===== config.mk =====
export PLATFORM = ihp-sg13g2
export DESIGN_NAME = i2s_tx_serializer
export DESIGN_NICKNAME = d
export VERILOG_FILES = /design/src/rtl/i2s_tx_serializer.sv
export SDC_FILE = /design/constraint.sdc
export NUM_CORES = 1
export LEC_CHECK = 0
export ABC_AREA = 0
export ABC_CLOCK_PERIOD_IN_PS = 3600
export BUFFER_PORTS_ARGS = -buffer_cell sg13g2_buf_4
export CORE_MARGIN = 24
export CORE_UTILIZATION = 60
export DETAILED_ROUTE_END_ITERATION = 6
export PLACE_DENSITY = 0.83
export SLEW_MARGIN = 20
export SYNTH_ARGS = -nofsm -noshare
export SYNTH_HDL_FRONTEND = slang
export SYNTH_SLANG_ARGS = --single-unit
export TNS_END_PERCENT = 5

===== constraint.sdc =====
create_clock -name clk -period 3.6 [get_ports clk]
set_input_delay 0.18 -clock clk [delete_from_list [all_inputs] [get_ports clk]]
set_output_delay 0.18 -clock clk [all_outputs]
set_load 0.02 [all_outputs]

===== src/rtl/i2s_tx_serializer.sv =====
// i2s_tx_serializer
//   Downstream stage of the Karplus-Strong core. Accepts left/right sample
//   pairs over valid/ready into a single-entry buffer and sends them as
//   standard I2S (MSB first, one-bit WS delay). This block is the bus
//   controller, so it generates i2s_sck and i2s_ws itself.
//
// Ports:
//   clk, rst        system clock, asynchronous active-high reset
//   ena             run enable; low freezes divider, slot, sck, ws and sd
//   l_data, r_data  sample pair, s_valid/s_ready handshake
//   i2s_sck/ws/sd   serial bit clock, word select (0 = left), serial data
//   frame_start     one-clk pulse on entry to slot 0
//   underrun        sticky flag, set when a frame starts with no pair ready
//   underrun_clr    synchronous clear of underrun (a simultaneous set wins)
//
// Build option:
//   I2S_ZERO_ON_UNDERRUN_EN  defined: an underrun frame sends silence.
//                            undefined: an underrun frame repeats the last pair.
module i2s_tx_serializer #(
    parameter int AUDIO_DW = 8,
    parameter int SCK_DIV  = 1
) (
    input  logic                clk,
    input  logic                rst,
    input  logic                ena,
    input  logic [AUDIO_DW-1:0] l_data,
    input  logic [AUDIO_DW-1:0] r_data,
    input  logic                s_valid,
    output logic                s_ready,
    output logic                i2s_sck,
    output logic                i2s_ws,
    output logic                i2s_sd,
    output logic                frame_start,
    output logic                underrun,
    input  logic                underrun_clr
);

    localparam int SLOTS = 2 * AUDIO_DW;
    localparam int SW    = $clog2(SLOTS);
    localparam int CW    = (SCK_DIV > 1) ? $clog2(SCK_DIV) : 1;
    localparam logic [CW-1:0] DIV_LAST  = CW'(SCK_DIV - 1);
    localparam logic [SW-1:0] SLOT_LAST = SW'(SLOTS - 1);
    localparam logic [SW-1:0] SLOT_WS   = SW'(AUDIO_DW);

    logic [CW-1:0]       div_cnt;
    logic [SW-1:0]       slot;
    logic [SW-1:0]       slot_nxt;
    logic [SW-1:0]       bit_idx;
    logic [AUDIO_DW-1:0] buf_l, buf_r;
    logic [AUDIO_DW-1:0] sh_l, sh_r;
    logic [SLOTS-1:0]    frame_bits;
    logic                buf_full, buf_full_nxt;
    logic                last_r_lsb;
    logic                tick, fall, wrap, accept;

    always_comb begin
        tick     = ena && (div_cnt == DIV_LAST);
        fall     = tick && i2s_sck;
        slot_nxt = (slot == SLOT_LAST) ? '0 : slot + 1'b1;
        wrap     = fall && (slot == SLOT_LAST);
        accept   = s_valid && s_ready;

        // A load can only consume a full buffer and an accept only fills an
        // empty one, so the two never act on the same pair.
        buf_full_nxt = buf_full;
        if (wrap && buf_full)
            buf_full_nxt = 1'b0;
        if (accept)
            buf_full_nxt = 1'b1;
    end

    // SD is decoded from registered state that only changes on the falling
    // sck edge: slot k (1..SLOTS-1) carries bit SLOTS-k of {left, right},
    // slot 0 carries the previous frame's right LSB.
    always_comb begin
        frame_bits = {sh_l, sh_r};
        bit_idx    = SW'(SLOTS - int'(slot));
        i2s_sd     = (slot == '0) ? last_r_lsb : frame_bits[bit_idx];
    end

    always_ff @(posedge clk or posedge rst) begin
        if (rst) begin
            div_cnt     <= '0;
            slot        <= SLOT_LAST;
            i2s_sck     <= 1'b0;
            i2s_ws      <= 1'b1;
            frame_start <= 1'b0;
            underrun    <= 1'b0;
            s_ready     <= 1'b1;
            buf_full    <= 1'b0;
            buf_l       <= '0;
            buf_r       <= '0;
            sh_l        <= '0;
            sh_r        <= '0;
            last_r_lsb  <= 1'b0;
        end else begin
            frame_start <= 1'b0;

            if (ena)
                div_cnt <= tick ? '0 : div_cnt + 1'b1;
            if (tick)
                i2s_sck <= ~i2s_sck;

            if (fall) begin
                slot   <= slot_nxt;
                i2s_ws <= (slot_nxt >= SLOT_WS);
            end

            if (wrap) begin
                last_r_lsb  <= sh_r[0];
                frame_start <= 1'b1;
                if (buf_full) begin
                    sh_l <= buf_l;
                    sh_r <= buf_r;
                end else begin
`ifdef I2S_ZERO_ON_UNDERRUN_EN
                    sh_l <= '0;
                    sh_r <= '0;
`endif
                end
            end

            if (accept) begin
                buf_l <= l_data;
                buf_r <= r_data;
            end
            buf_full <= buf_full_nxt;
            s_ready  <= !buf_full_nxt;

            if (wrap && !buf_full)
                underrun <= 1'b1;
            else if (underrun_clr)
                underrun <= 1'b0;
        end
    end

endmodule


After elaboration in Yosys (flattened, before gate mapping)
Index checks and enable logic that the tools add are counted.
{"block": "totals", "ff_bits": 44, "inputBits": 21, "output_inout_bits": 6, "wordCells": 42}
{"block": "op_classes", "addsub": 3, "order_cmp": 2, "n_eq_ne": 1, "muxes": 10, "bitwise": 2, "reduce_logical": 11}
{"operator": "1-bit 2-to-1 mux", "n": 8}
{"operator": "1-bit logical AND", "n": 6}
{"operator": "4-bit by 5-bit < comparator with 1-bit output, second input constant", "n": 1}
{"operator": "4-bit by 1-bit adder with 4-bit output, second input constant", "n": 1}
{"operator": "1-bit binary-select mux with 4-bit select", "n": 1}
{"operator": "4-bit equality test, second input constant", "n": 1}
{"operator": "4-bit greater-or-equal comparator, second input constant", "n": 1}
{"operator": "4-bit zero test", "n": 1}
{"operator": "4-bit 2-to-1 mux", "n": 1}
{"operator": "1-bit by 4-bit subtractor with 4-bit output, first input constant", "n": 1}
{"operator": "1-bit zero test", "n": 2}
{"operator": "1-bit inverter", "n": 2}
{"operator": "2-bit AND reduction", "n": 1}
{"operator": "2-bit nonzero test", "n": 1}
{"operator": "1-bit adder, second input constant", "n": 1}

Logic depth before layout (Yosys ltp)
Gate-level depths: netlist of the first run.
{"block": "depth", "word_depth": 8, "mapped_depth": 6, "depth_no_buf": 4}

Worst setup path before layout of the first run
OpenSTA, ideal clock, no wires.
{"block": "synth_timing", "path_type": "flip-flop to flip-flop", "from": "register i2s_sck", "to": "register sh_r[0]", "setup_time_ps": 118, "arrival_ps": 1086, "required_ps": 3482, "slack_ps": 2397, "path_stages_with_launch": 7, "path_buffers": 2, "synth_period_minus_slack_ps": 1203, "cell_sequence": "dfrbpq_1 -> nand3b_1 -> buf_4 -> nor4_2 -> nand2_2 -> buf_8 -> mux2_1"}
{"block": "synth_between", "elab_chain_cells": 3}
{"element": "from (decl)", "line": "30", "rtl": "output logic i2s_sck,"}
{"element": "from (signal assigned)", "line": "102", "rtl": "i2s_sck <= ~i2s_sck;"}
{"element": "1-bit logical AND", "line": "58", "rtl": "fall = tick && i2s_sck;"}
{"element": "1-bit logical AND", "line": "60", "rtl": "wrap = fall && (slot == SLOT_LAST);"}
{"element": "named net wrap", "line": "54", "rtl": "logic tick, fall, wrap, accept;"}
{"element": "2-bit AND reduction (no source line)"}
{"element": "to (signal assigned)", "line": "114", "rtl": "sh_r <= buf_r;"}
{"element": "to (decl)", "line": "50", "rtl": "logic [AUDIO_DW-1:0] sh_l, sh_r;"}
The timed path passes the listed nets, and every way through them passes these cells.
A chain may end at the register's enable or synchronous reset.

Worst setup path after layout of the first run
{"block": "layout_timing", "from": "register slot[1]", "to": "output port i2s_sd"}
{"block": "layout_between", "elab_chain_cells": 4, "word_cells_on_any_way": 5, "cone_classes": "1 x add/sub; 3 x mux; 1 x reduce/logical"}
{"element": "from (decl)", "line": "46", "rtl": "logic [SW-1:0] slot;"}
{"element": "from (signal assigned)", "line": "105", "rtl": "slot <= slot_nxt;"}
{"element": "1-bit by 4-bit subtractor with 4-bit output", "line": "77", "rtl": "bit_idx = SW'(SLOTS - int'(slot));"}
{"element": "1-bit binary-select mux with 4-bit select", "line": "78", "rtl": "i2s_sd = (slot == '0) ? last_r_lsb : frame_bits[bit_idx];"}
{"element": "1-bit 2-to-1 mux (implied by the code)", "line": "78"}
{"element": "1-bit 2-to-1 mux *", "line": "78"}
{"element": "to (decl)", "line": "32", "rtl": "output logic i2s_sd,"}
Every way passes the cells marked *; elsewhere a longest branch is shown, timed or not. The select of a mux whose other input is x is not followed.

==> run summary, run 1 <==
Netlist cell types: 26
wl on Metal2: 2.48 mm
Final Setup Violations: 0
CP required: 3420 ps
WL Metal3: 2.14 mm
highest-delay cell along the critical path: mux2_2
Slew @ Worst Pin: 309 ps
overall routed net length: 4.64 mm
starting density of the core: 0.622
FF-to-FF Start: i2s_sck$_DFFE_PP0P_
Hold Path Depth: 2
clock skew: 5.23 ps
Layout Nets: 189
HP Class: input pin to flop
DR DRC count: 0
slew margin rel.: 0.877
post-route ant nets: 0
final worst-path cycle share: 0.405
P per Cell Area: 413 nW/µm²
Area contributors post-synth: dfrbpq_1 63%, mux2_1 16%, mux2_2 4.8%, buf_16 1.4%, o21ai_1 1.4%
1st-iter DRT viols: 49
layout cell share with drive strength beyond 1: 0.269
WS Path Type: flop to primary output
Ports: 27
Int Pwr: 1.27 mW
CTS Buf Count: 9
Critical Path AT: 1280 ps
ANT cells: 0
CTS H-tree depth: 3
critical path cell sequence: buf_1 > mux2_2 > a221oi_1 > o21ai_1 > a21o_1 > buf_4
slowest cell delay on critical path: 220 ps
CP top delay family: compound AO/OA/AOI/OAI gates
sequential power share: 0.652
Worst Hold End: div_cnt$_DFFE_PP0P_
Crit path buffers/inverters: 2
post-route minimum period: 1460 ps
Wirelength per Cell: 27.1 µm
Vias: 1022
CTS max path bufs: 2
largest area contributor in the netlist: dfrbpq_1
Max Slew Vio Count: 0
Comb pwr share: 0.224
RSZ-0062 raised after global routing: false
Root Buffer: buf_4
PostCTS Resize Cnt: 0
clock sinks: 43
Layout area overhead: 15.5%
status: finished clean
GRT overflow: 0
Die H: 122 µm
Rows: 19
register area share after synthesis: 0.634
top layer in use: Metal4
R2R Setup Slk: 2190 ps
leakage: 124 nW
vias in the first global route: 1163
CTS tree: built
Hold WS: 92.1 ps
mapped cell area: 3320 µm²
total track usage: 0.0452
Yosys warnings: 1
CTS clk-pin slew, worst paths: 50 ps
top-area cell type share of the netlist area: 0.634
reg2reg end: sh_l[4]$_DFFE_PP0P_
number of vias per cell: 5.98
clock share of power: 0.123
HP Start: ena
Synth Register Bits: 43
Synth Area per Inst: 26.6 µm²
fmax: 0.686 GHz
area of the core: 5340 µm²
pins over their fanout limit: 0
VDD IR-drop max: 0.00271 V
Syn Inst Count: 125
Critical Path Fanout Max: 8
tap cells: 0
Sw Pwr: 316 µW
dpl hpwl: 3.64 mm
syn_nets: 146
Post-CTS Setup Bufs: 0
design area: 3840 µm²
Die ar.: 15000 µm²
most frequent cells in the layout: 43 x dfrbpq_1, 35 x buf_4, 30 x mux2_1
most common cell after layout, fill and taps aside: dfrbpq_1
Metal4 Routed Length: 21 µm
Net Sw Frac: 0.199
largest net degree at the start of global routing: 9
final hold violations: 0
Max Cap Viol: 0
Routability Congestion: 0.480
ys flop type: dfrbpq_1
Post-CTS Hold Buffers: 0
Post-Place Cell Area: 3680 µm²
CP Launch Type: flop
antenna violations before repair: 0
PortBufs: 26
Chip Width: 122 µm
endpoint type of the worst setup path: primary output
Sum Neg Setup Slack: 0 ps
Clk Latency, worst-skew pair: 220 ps
first-pass GRT wire length: 7.62 mm
R2R cell count: 5
DR pass1 iterations: 4
==> sequential cells by signal, summed over array words and instances, names as in the netlist <==
signal       count
s_ready          1
div_cnt          1
sh_l             8
buf_r            8
underrun         1
sh_r             8
i2s_sck          1
buf_l            8
i2s_ws           1
last_r_lsb       1
slot             3
frame_start      1
buf_full         1
==> metal layers <==
metal   GRT usage  vias up
Metal1          -      567
Metal2      0.107      449
Metal3     0.0772        6
Metal4          0        0
Metal5          0        -
==> power by group through the flow <==
stage	Clock, mW	Sequential, mW	Combinational [mW]
after floorplan	0	1.01	0.299
after global placement	0	1.04	0.345
after detailed placement	0	1.05	0.355
after CTS	0.200	1.04	0.359
after global routing	0.217	1.06	0.385
final	0.195	1.04	0.356
==> cell usage after synthesis (2+ instances only) <==
master / number
dfrbpq_1: 43
nand2b_1: 2
a21o_1: 3
buf_1: 2
and2_1: 2
a22oi_1: 3
nor2_1: 2
mux2_2: 8
o21ai_1: 5
nor2b_1: 3
xnor2_1: 3
mux2_1: 30
inv_1: 6
==> final cells by class <==
type                    instances  area [µm²]
flip-flops and latches         43        2110
fillers                       219        1510
multi-input cells              70        1080
repair buffers                 38         464
clock buffers                   9         131
inverters                       6        32.7
clock inverters                 5        27.2
==> how the worst max path moves through the flow <==
stage	start	end	slack [ps]	cells after the start
6_report	slot[1]$_DFFE_PP1P_	i2s_sd	2140	6
5_1_grt	slot[1]$_DFFE_PP1P_	i2s_sd	2040	6
4_1_cts	slot[1]$_DFFE_PP1P_	i2s_sd	2130	6
3_5_place_dp	ena	sh_l[7]$_DFFE_PP0P_	2130	6
3_3_place_gp	ena	sh_l[4]$_DFFE_PP0P_	2220	6
2_1_floorplan	i2s_sck$_DFFE_PP0P_	sh_r[0]$_DFFE_PP0P_	2400	6
==> logic make-up after synthesis <==
logic type | after synthesis | synth area share
muxes | 39 | 0.223
and+or+nand+nor | 15 | 0.0453
buffers and inverters | 12 | 0.0421
AOI/OAI and AO/OA | 13 | 0.0420
xor gates and xnor gates | 3 | 0.0131
DFF | 43 | 0.634
==> stage by stage <==
stage	setup WS [ps]	power (mW)	utilization	std cells
after floorplan	2400	1.31	-	125
after global placement	2220	1.39	0.689	157
after detailed placement	2130	1.40	0.689	157
after CTS	2130	1.60	0.718	171
after global routing	2040	1.66	0.718	171
final	2140	1.59	0.718	171
(Power assumes the default switching activity.)
==> run 2, diff against run 1 <==
--- a/config.mk
+++ b/config.mk
@@ -5,13 +5,13 @@
 export SDC_FILE = /design/constraint.sdc
 export NUM_CORES = 1
 export LEC_CHECK = 0
-export ABC_AREA = 0
-export ABC_CLOCK_PERIOD_IN_PS = 3600
+export ABC_AREA = 1
+export ABC_CLOCK_PERIOD_IN_PS = 1200
 export BUFFER_PORTS_ARGS = -buffer_cell sg13g2_buf_4
 export CORE_MARGIN = 24
-export CORE_UTILIZATION = 60
+export CORE_UTILIZATION = 51
 export DETAILED_ROUTE_END_ITERATION = 6
-export PLACE_DENSITY = 0.83
+export PLACE_DENSITY = 0.74
 export SLEW_MARGIN = 20
 export SYNTH_ARGS = -nofsm -noshare
 export SYNTH_HDL_FRONTEND = slang
==> constraint.sdc (replaced) <==
create_clock -name clk -period 1.2 [get_ports clk]
set_input_delay 0.06 -clock clk [delete_from_list [all_inputs] [get_ports clk]]
set_output_delay 0.06 -clock clk [all_outputs]
set_load 0.02 [all_outputs]
==> run summary, run 2 <==
Clk Latency, worst-skew pair: 230 ps (was 220 ps)
mapped cell area: 3530 µm² (was 3320 µm²)
dpl cells: 229 (was 157)
CTS clk-pin slew, worst paths: 50 ps (about the same)
critical path cell sequence: buf_8 > buf_16 > inv_8 > buf_1 > nand3_1 > nand2_1 > nor2_1 > nand2_1 > nand3_1 > nand2_2 > buf_8 (was buf_1 > mux2_2 > a221oi_1 > o21ai_1 > a21o_1 > buf_4)
endpoint type of the worst setup path: primary output (unchanged)
HP Start: r_data[6] (was ena)
final worst-path cycle share: 0.954
Wirelength per Cell: 22.6 µm (was 27.1 µm)
ANT cells: 0 (unchanged)
Die H: 131 µm (was 122 µm)
largest family of logic cells by synthesized area: simple AND/OR/NAND/NOR gates (was multiplexers)
vias in the first global route: 1463 (was 1163)
status: finished clean (unchanged)
compound-cell area share of the yosys netlist: 0.0205 (was 0.0420)
1st-iter DRT viols: 58 (was 49)
CTS Buf Count: 9 (unchanged)
pins over their fanout limit: 0 (unchanged)
Chip Width: 131 µm (was 122 µm)
ys flop type: dfrbpq_1 (unchanged)
Critical Path Fanout Max: 7 (was 8)
most common cell after layout, fill and taps aside: dfrbpq_1 (unchanged)
Most Crowded Layer GR: Metal2 (unchanged)
PortBufs: 26 (unchanged)
dpl hpwl: 4.48 mm (was 3.64 mm)
syn_nets: 210 (was 146)
CTS tree: built (unchanged)
GRT overflow: 0 (unchanged)
Max Cap Viol: 0 (unchanged)
clock skew: 8.11 ps (was 5.23 ps)
clock sinks: 43 (unchanged)
Vias: 1377 (was 1022)
Metal4 usage: 0 (unchanged)
CP top delay family: simple AND/OR/NAND/NOR gates (was compound AO/OA/AOI/OAI gates)
most frequent cell after synthesis: nand2_1 (was dfrbpq_1)
post-route minimum period: 1150 ps
largest net degree at the start of global routing: 9 (unchanged)
Die ar.: 17200 µm² (was 15000 µm²)
Routability Congestion: 0.488 (was 0.480)
Netlist cell types: 18 (was 26)
CTS max path bufs: 2 (unchanged)
Final Setup Violations: 0 (unchanged)
Synth Register Bits: 43 (unchanged)
mux cell area share after synthesis: 0.0821 (was 0.223)
CP required: 1140 ps (was 3420 ps)
most frequent cells in the layout: 41 x dfrbpq_1, 39 x nand2_1, 38 x buf_4 (was 43 x dfrbpq_1, 35 x buf_4, 30 x mux2_1)
post-route ant nets: 0 (unchanged)
Layout area overhead: 28.3% (was 15.5%)
highest-delay cell along the critical path: dfrbpq_2 (was mux2_2)
Root Buffer: buf_4 (unchanged)
RSZ-0062 raised after global routing: true (was false)
antenna violations before repair: 0 (unchanged)
slowest cell delay on critical path: 200 ps (was 220 ps)
FF-to-FF Start: slot[1]$_DFFE_PP1P_ (was i2s_sck$_DFFE_PP0P_)
Yosys warnings: 1 (unchanged)
DR DRC count: 0 (unchanged)
slew margin rel.: 0.912 (was 0.877)
VDD IR-drop max: 0.0160 V (was 0.00271 V)
Slew @ Worst Pin: 222 ps (was 309 ps)
Max Slew Vio Count: 0 (unchanged)
starting density of the core: 0.536 (was 0.622)
layout cell share with drive strength beyond 1: 0.346 (was 0.269)
number of vias per cell: 5.36 (was 5.98)
Synth Area per Inst: 18.7 µm² (was 26.6 µm²)
Ports: 27 (unchanged)
Post-synth top cells: 44 x nand2_1, 43 x dfrbpq_1, 21 x nand2_2 (was 43 x dfrbpq_1, 30 x mux2_1, 8 x mux2_2)
register area share after synthesis: 0.596 (was 0.634)
area of the core: 6590 µm² (was 5340 µm²)
P per Cell Area: 1170 nW/µm² (was 413 nW/µm²)
Metal3 Use GR: 0.0712 (was 0.0772)
XOR/XNOR Fraction of Synth Area: 0.0205 (was 0.0131)
Area contributors post-synth: dfrbpq_1 60%, nand2_1 9.0%, mux2_1 8.2%, nand2_2 6.5%, nand3_1 3.3% (was dfrbpq_1 63%, mux2_1 16%, mux2_2 4.8%, buf_16 1.4%, o21ai_1 1.4%)
final hold violations: 0 (unchanged)
Layout Nets: 275 (was 189)
DR pass1 iterations: 4 (unchanged)
first-pass GRT wire length: 9.13 mm (was 7.62 mm)
top-area cell type share of the netlist area: 0.596 (was 0.634)
CTS H-tree depth: 3 (unchanged)
GRT Metal2 Usage: 0.128 (was 0.107)
Finished Layout Cells: 257 (was 171)
largest area contributor in the netlist: dfrbpq_1 (unchanged)
Simple-Gate Fraction of Synth Area: 0.233 (was 0.0453)
Sum Neg Setup Slack: 0 ps (unchanged)
fmax: 0.873 GHz
tap cells: 0 (unchanged)
Crit path buffers/inverters: 5 (was 2)
CP Launch Type: flop (unchanged)
leakage: 162 nW (was 124 nW)
crit path launch: slot[1]$_DFFE_PP1P_ (unchanged)
HP Class: input pin to flop (unchanged)
Critical Path AT: 1090 ps (was 1280 ps)
Rows: 21 (was 19)
total track usage: 0.0482 (was 0.0452)
overall routed net length: 5.81 mm (was 4.64 mm)
WS Path Type: flop to primary output (unchanged)
Syn Inst Count: 189 (was 125)
==> run 2: cell count changes after synthesis, moves of 3 or more <==
cell / before / now
a21o_1: 3 / 0
a21oi_1: 1 / 5
a22oi_1: 3 / 0
inv_1: 6 / 13
mux2_1: 30 / 16
mux2_2: 8 / 0
nand2_1: 1 / 44
nand2_2: 1 / 21
nand3_1: 0 / 13
nor2_1: 2 / 8
==> run 2: metal layers <==
layer   wire [µm]  share of wire  vias to the layer above
Metal5          0              0                        -
Metal4         51         0.0088                        0
Metal2       3380           0.58                      589
Metal1          -              -                      774
Metal3       2380           0.41                       14
==> run 2: path summary, 6_finish.rpt <==
kind	end	slack, ps	cells after the start
min in group asynchronous	underrun$_DFFE_PP0P_	150	2
max reg2reg	sh_r[1]$_DFFE_PP0P_	90	9
max in group asynchronous	sh_l[4]$_DFFE_PP0P_	720	4
min	buf_r[6]$_DFFE_PP0P_	20	2
max	i2s_sd	50	11
min reg2reg	div_cnt$_DFFE_PP0P_	280	2
==> run 2: timing repair <==
| action | 4_1_cts | 5_1_grt |
|---|---|---|
| endpoints found under the setup margin | 1 | 17 |
| pin swaps | 5 | 9 |
| hold buffers | 1 | 6 |
| resized for setup | 24 | 18 |
| setup buffers | 3 | 4 |
| endpoints found under the hold margin | 1 | 6 |
==> run 2: area by class of cell <==
cell class / instances / area [µm²]
clock inverter: 5 / 27.2
fill: 315 / 2060
clock buffer: 9 / 131
sequential: 43 / 2110
timing repair buffer: 60 / 851
multi-input combinational: 125 / 1310
inverter: 15 / 107
==> run 2: kinds of logic after synthesis <==
logic type,count (synthesis)
flip-flops,43
multiplexers,16
AO/OA/AOI/OAI,8
XOR/XNOR,5
buffers and inverters,21
AND/OR/NAND/NOR,96
==> run 2: where the power goes <==
| part | internal, mW | switching, mW |
|---|---|---|
| Clock | 0.288 | 0.311 |
| Sequential | 2.85 | 0.258 |
| Combinational | 0.913 | 0.683 |
==> run 2: stage by stage <==
step	total power [mW]	setup WS [ps]	util	hold WS, ps	instance area (µm²)
6_report	5.30	54.8	0.688	21.6	4530
5_1_grt	5.61	-40.8	0.688	0.547	4530
4_1_cts	5.21	-1.26	0.657	11.8	4330
3_5_place_dp	4.32	23.7	0.606	203	3990
3_3_place_gp	4.25	70.6	0.606	200	3990
2_1_floorplan	3.91	32.2	-	116	3530
==> run 3, diff against run 2 <==
--- a/config.mk
+++ b/config.mk
@@ -8,8 +8,11 @@
 export ABC_AREA = 1
 export ABC_CLOCK_PERIOD_IN_PS = 1200
 export BUFFER_PORTS_ARGS = -buffer_cell sg13g2_buf_4
+export CELL_PAD_IN_SITES_DETAIL_PLACEMENT = 0
+export CELL_PAD_IN_SITES_GLOBAL_PLACEMENT = 1
 export CORE_MARGIN = 24
-export CORE_UTILIZATION = 51
+export CORE_UTILIZATION = 42
+export CTS_CLUSTER_SIZE = 4
 export DETAILED_ROUTE_END_ITERATION = 6
 export PLACE_DENSITY = 0.74
 export SLEW_MARGIN = 20
==> run summary, run 3 (synthesized netlist as in run 2, its figures left out) <==
WS Path Type: input pin to flop (was flop to primary output)
status: finished clean (unchanged)
layout cell share with drive strength beyond 1: 0.317 (was 0.346)
DR DRC count: 0 (unchanged)
most frequent cells in the layout: 41 x nand2_1, 41 x dfrbpq_1, 37 x buf_4 (was 41 x dfrbpq_1, 39 x nand2_1, 38 x buf_4)
pins over their fanout limit: 0 (unchanged)
total track usage: 0.0441 (was 0.0482)
endpoint type of the worst setup path: flop (was primary output)
area of the core: 7970 µm² (was 6590 µm²)
Wirelength per Cell: 23.6 µm (was 22.6 µm)
Layout Utilization: 0.544 (was 0.688)
vias in the first global route: 1510 (was 1463)
clock skew: 3.78 ps (was 8.11 ps)
Final Setup Violations: 0 (unchanged)
clock share of power: 0.117 (was 0.113)
CTS Buf Count: 9 (unchanged)
dpl hpwl: 4.70 mm (was 4.48 mm)
HP Class: input pin to flop (unchanged)
Ports: 27 (unchanged)
sequential power share: 0.610 (was 0.586)
Crit path buffers/inverters: 3 (was 5)
Routability Congestion: 0.493 (was 0.488)
Clk Latency, worst-skew pair: 220 ps (was 230 ps)
Layout area overhead: 22.6% (was 28.3%)
Finished Layout Cells: 249 (was 257)
starting density of the core: 0.443 (was 0.536)
post-route ant nets: 0 (unchanged)
Int Pwr: 3.92 mW (was 4.05 mW)
leakage: 259 nW (was 162 nW)
Root Buffer: buf_4 (unchanged)
VDD IR-drop max: 0.0110 V (was 0.0160 V)
sequential cell area: 2110 µm² (unchanged)
ANT cells: 0 (unchanged)
DR pass1 iterations: 4 (unchanged)
fillcell total: 427 (was 315)
final hold violations: 0 (unchanged)
P per Cell Area: 1180 nW/µm² (was 1170 nW/µm²)
antenna violations before repair: 0 (unchanged)
most frequent cell on the critical path: nand2_2
fmax: 0.888 GHz (was 0.873 GHz)
critical path cell sequence: dlygate4sd3_1 > buf_4 > nand3_1 > nor3_2 > nand2_2 > nor2_2 > buf_2 > nand2_1 > nand2_2 (was buf_8 > buf_16 > inv_8 > buf_1 > nand3_1 > nand2_1 > nor2_1 > nand2_1 > nand3_1 > nand2_2 > buf_8)
Layout Nets: 267 (was 275)
number of vias per cell: 5.39 (was 5.36)
highest-delay cell along the critical path: dlygate4sd3_1 (was dfrbpq_2)
CP required: 1310 ps (was 1140 ps)
CTS tree: built (unchanged)
GRT overflow: 0 (unchanged)
PortBufs: 26 (unchanged)
Rows: 23 (was 21)
overall routed net length: 5.86 mm (was 5.81 mm)
CTS H-tree depth: 3 (unchanged)
tap cells: 0 (unchanged)
Vias: 1342 (was 1377)
Place WS: 52.3 ps (was 23.7 ps)
slowest cell delay on critical path: 350 ps (was 200 ps)
area of the multi-input gates: 1290 µm² (was 1310 µm²)
Critical Path Fanout Max: 7 (unchanged)
Chip Width: 140 µm (was 131 µm)
CP top delay family: buffers and inverters (was simple AND/OR/NAND/NOR gates)
CTS clk-pin slew, worst paths: 40 ps (was 50 ps)
post-route minimum period: 1130 ps (was 1150 ps)
fin worst setup slack: 73.8 ps (was 54.8 ps)
Die H: 140 µm (was 131 µm)
Comb pwr share: 0.273 (was 0.301)
CTS max path bufs: 2 (unchanged)
CP Launch Type: input pin (was flop)
Final Power: 5.12 mW (was 5.30 mW)
Sum Neg Setup Slack: 0 ps (unchanged)
largest net degree at the start of global routing: 9 (unchanged)
Slew @ Worst Pin: 234 ps (was 222 ps)
first-pass GRT wire length: 9.52 mm (was 9.13 mm)
slew margin rel.: 0.907 (was 0.912)
Die ar.: 19500 µm² (was 17200 µm²)
Critical Path AT: 1230 ps (was 1090 ps)
final worst-path cycle share: 0.938 (was 0.954)
1st-iter DRT viols: 44 (was 58)
clock sinks: 43 (unchanged)
Sw Pwr: 1.21 mW (was 1.25 mW)
Net Sw Frac: 0.236 (about the same)
Max Cap Viol: 0 (unchanged)
RSZ-0062 raised after global routing: true (unchanged)
dpl cells: 230 (was 229)
Max Slew Vio Count: 0 (unchanged)
==> run 3: power by group through the flow <==
stage               sequential [mW]  clock, mW  combinational [mW]
floorplan                      3.06          0               0.854
global placement               3.12          0                1.15
detailed placement             3.15          0                1.19
CTS                            3.14      0.611                1.30
global route                   3.20      0.662                1.54
finish                         3.13      0.597                1.40
==> run 3: metal layers <==
layer / share of wire / routed length [µm] / global-route usage / up-vias
Metal5: 0 / 0 / 0 / -
Metal1: - / - / - / 750
Metal4: 0.0043 / 25 / 0 / 0
Metal3: 0.43 / 2520 / 0.0705 / 7
Metal2: 0.57 / 3320 / 0.110 / 585
==> run 3: layout make-up <==
cell class                 instances  area share
clock buffer                       9      0.0301
sequential                        43       0.487
multi-input combinational        125       0.297
clock inverter                     5     0.00628
inverter                          15      0.0222
timing repair buffer              52       0.158
==> run 3: final timing paths <==
| check | start | endpoint | slack [ps] | cells past startpoint |
|---|---|---|---|---|
| worst max-delay path | ena | sh_l[2]$_DFFE_PP0P_ | 70 | 9 |
| max in group asynchronous | rst | slot[2]$_DFFE_PP1P_ | 750 | 3 |
| min in group asynchronous | rst | sh_r[4]$_DFFE_PP0P_ | 250 | 3 |
| worst min register to register | div_cnt$_DFFE_PP0P_ | div_cnt$_DFFE_PP0P_ | 280 | 2 |
| worst max register to register | i2s_sck$_DFFE_PP0P_ | sh_l[2]$_DFFE_PP0P_ | 120 | 7 |
| worst min-delay path | l_data[1] | buf_l[1]$_DFFE_PP0P_ | 20 | 2 |
==> run 3: through the flow <==
| stage | cell area (µm²) | hold WS [ps] |
|---|---|---|
| floorplan | 3530 | 116 |
| global placement | 3990 | 198 |
| detailed placement | 3990 | 199 |
| CTS | 4230 | 11.8 |
| global route | 4330 | 0.984 |
| finish | 4330 | 22.8 |
==> run 3: repair_timing <==
item / CTS / global route
gates resized for setup: 10 / 16
hold endpoints to repair: 1 / 1
hold buffers: 1 / 1
pin swaps: 0 / 7
endpoints found under the setup margin: 1 / 16
setup buffers: 0 / 3
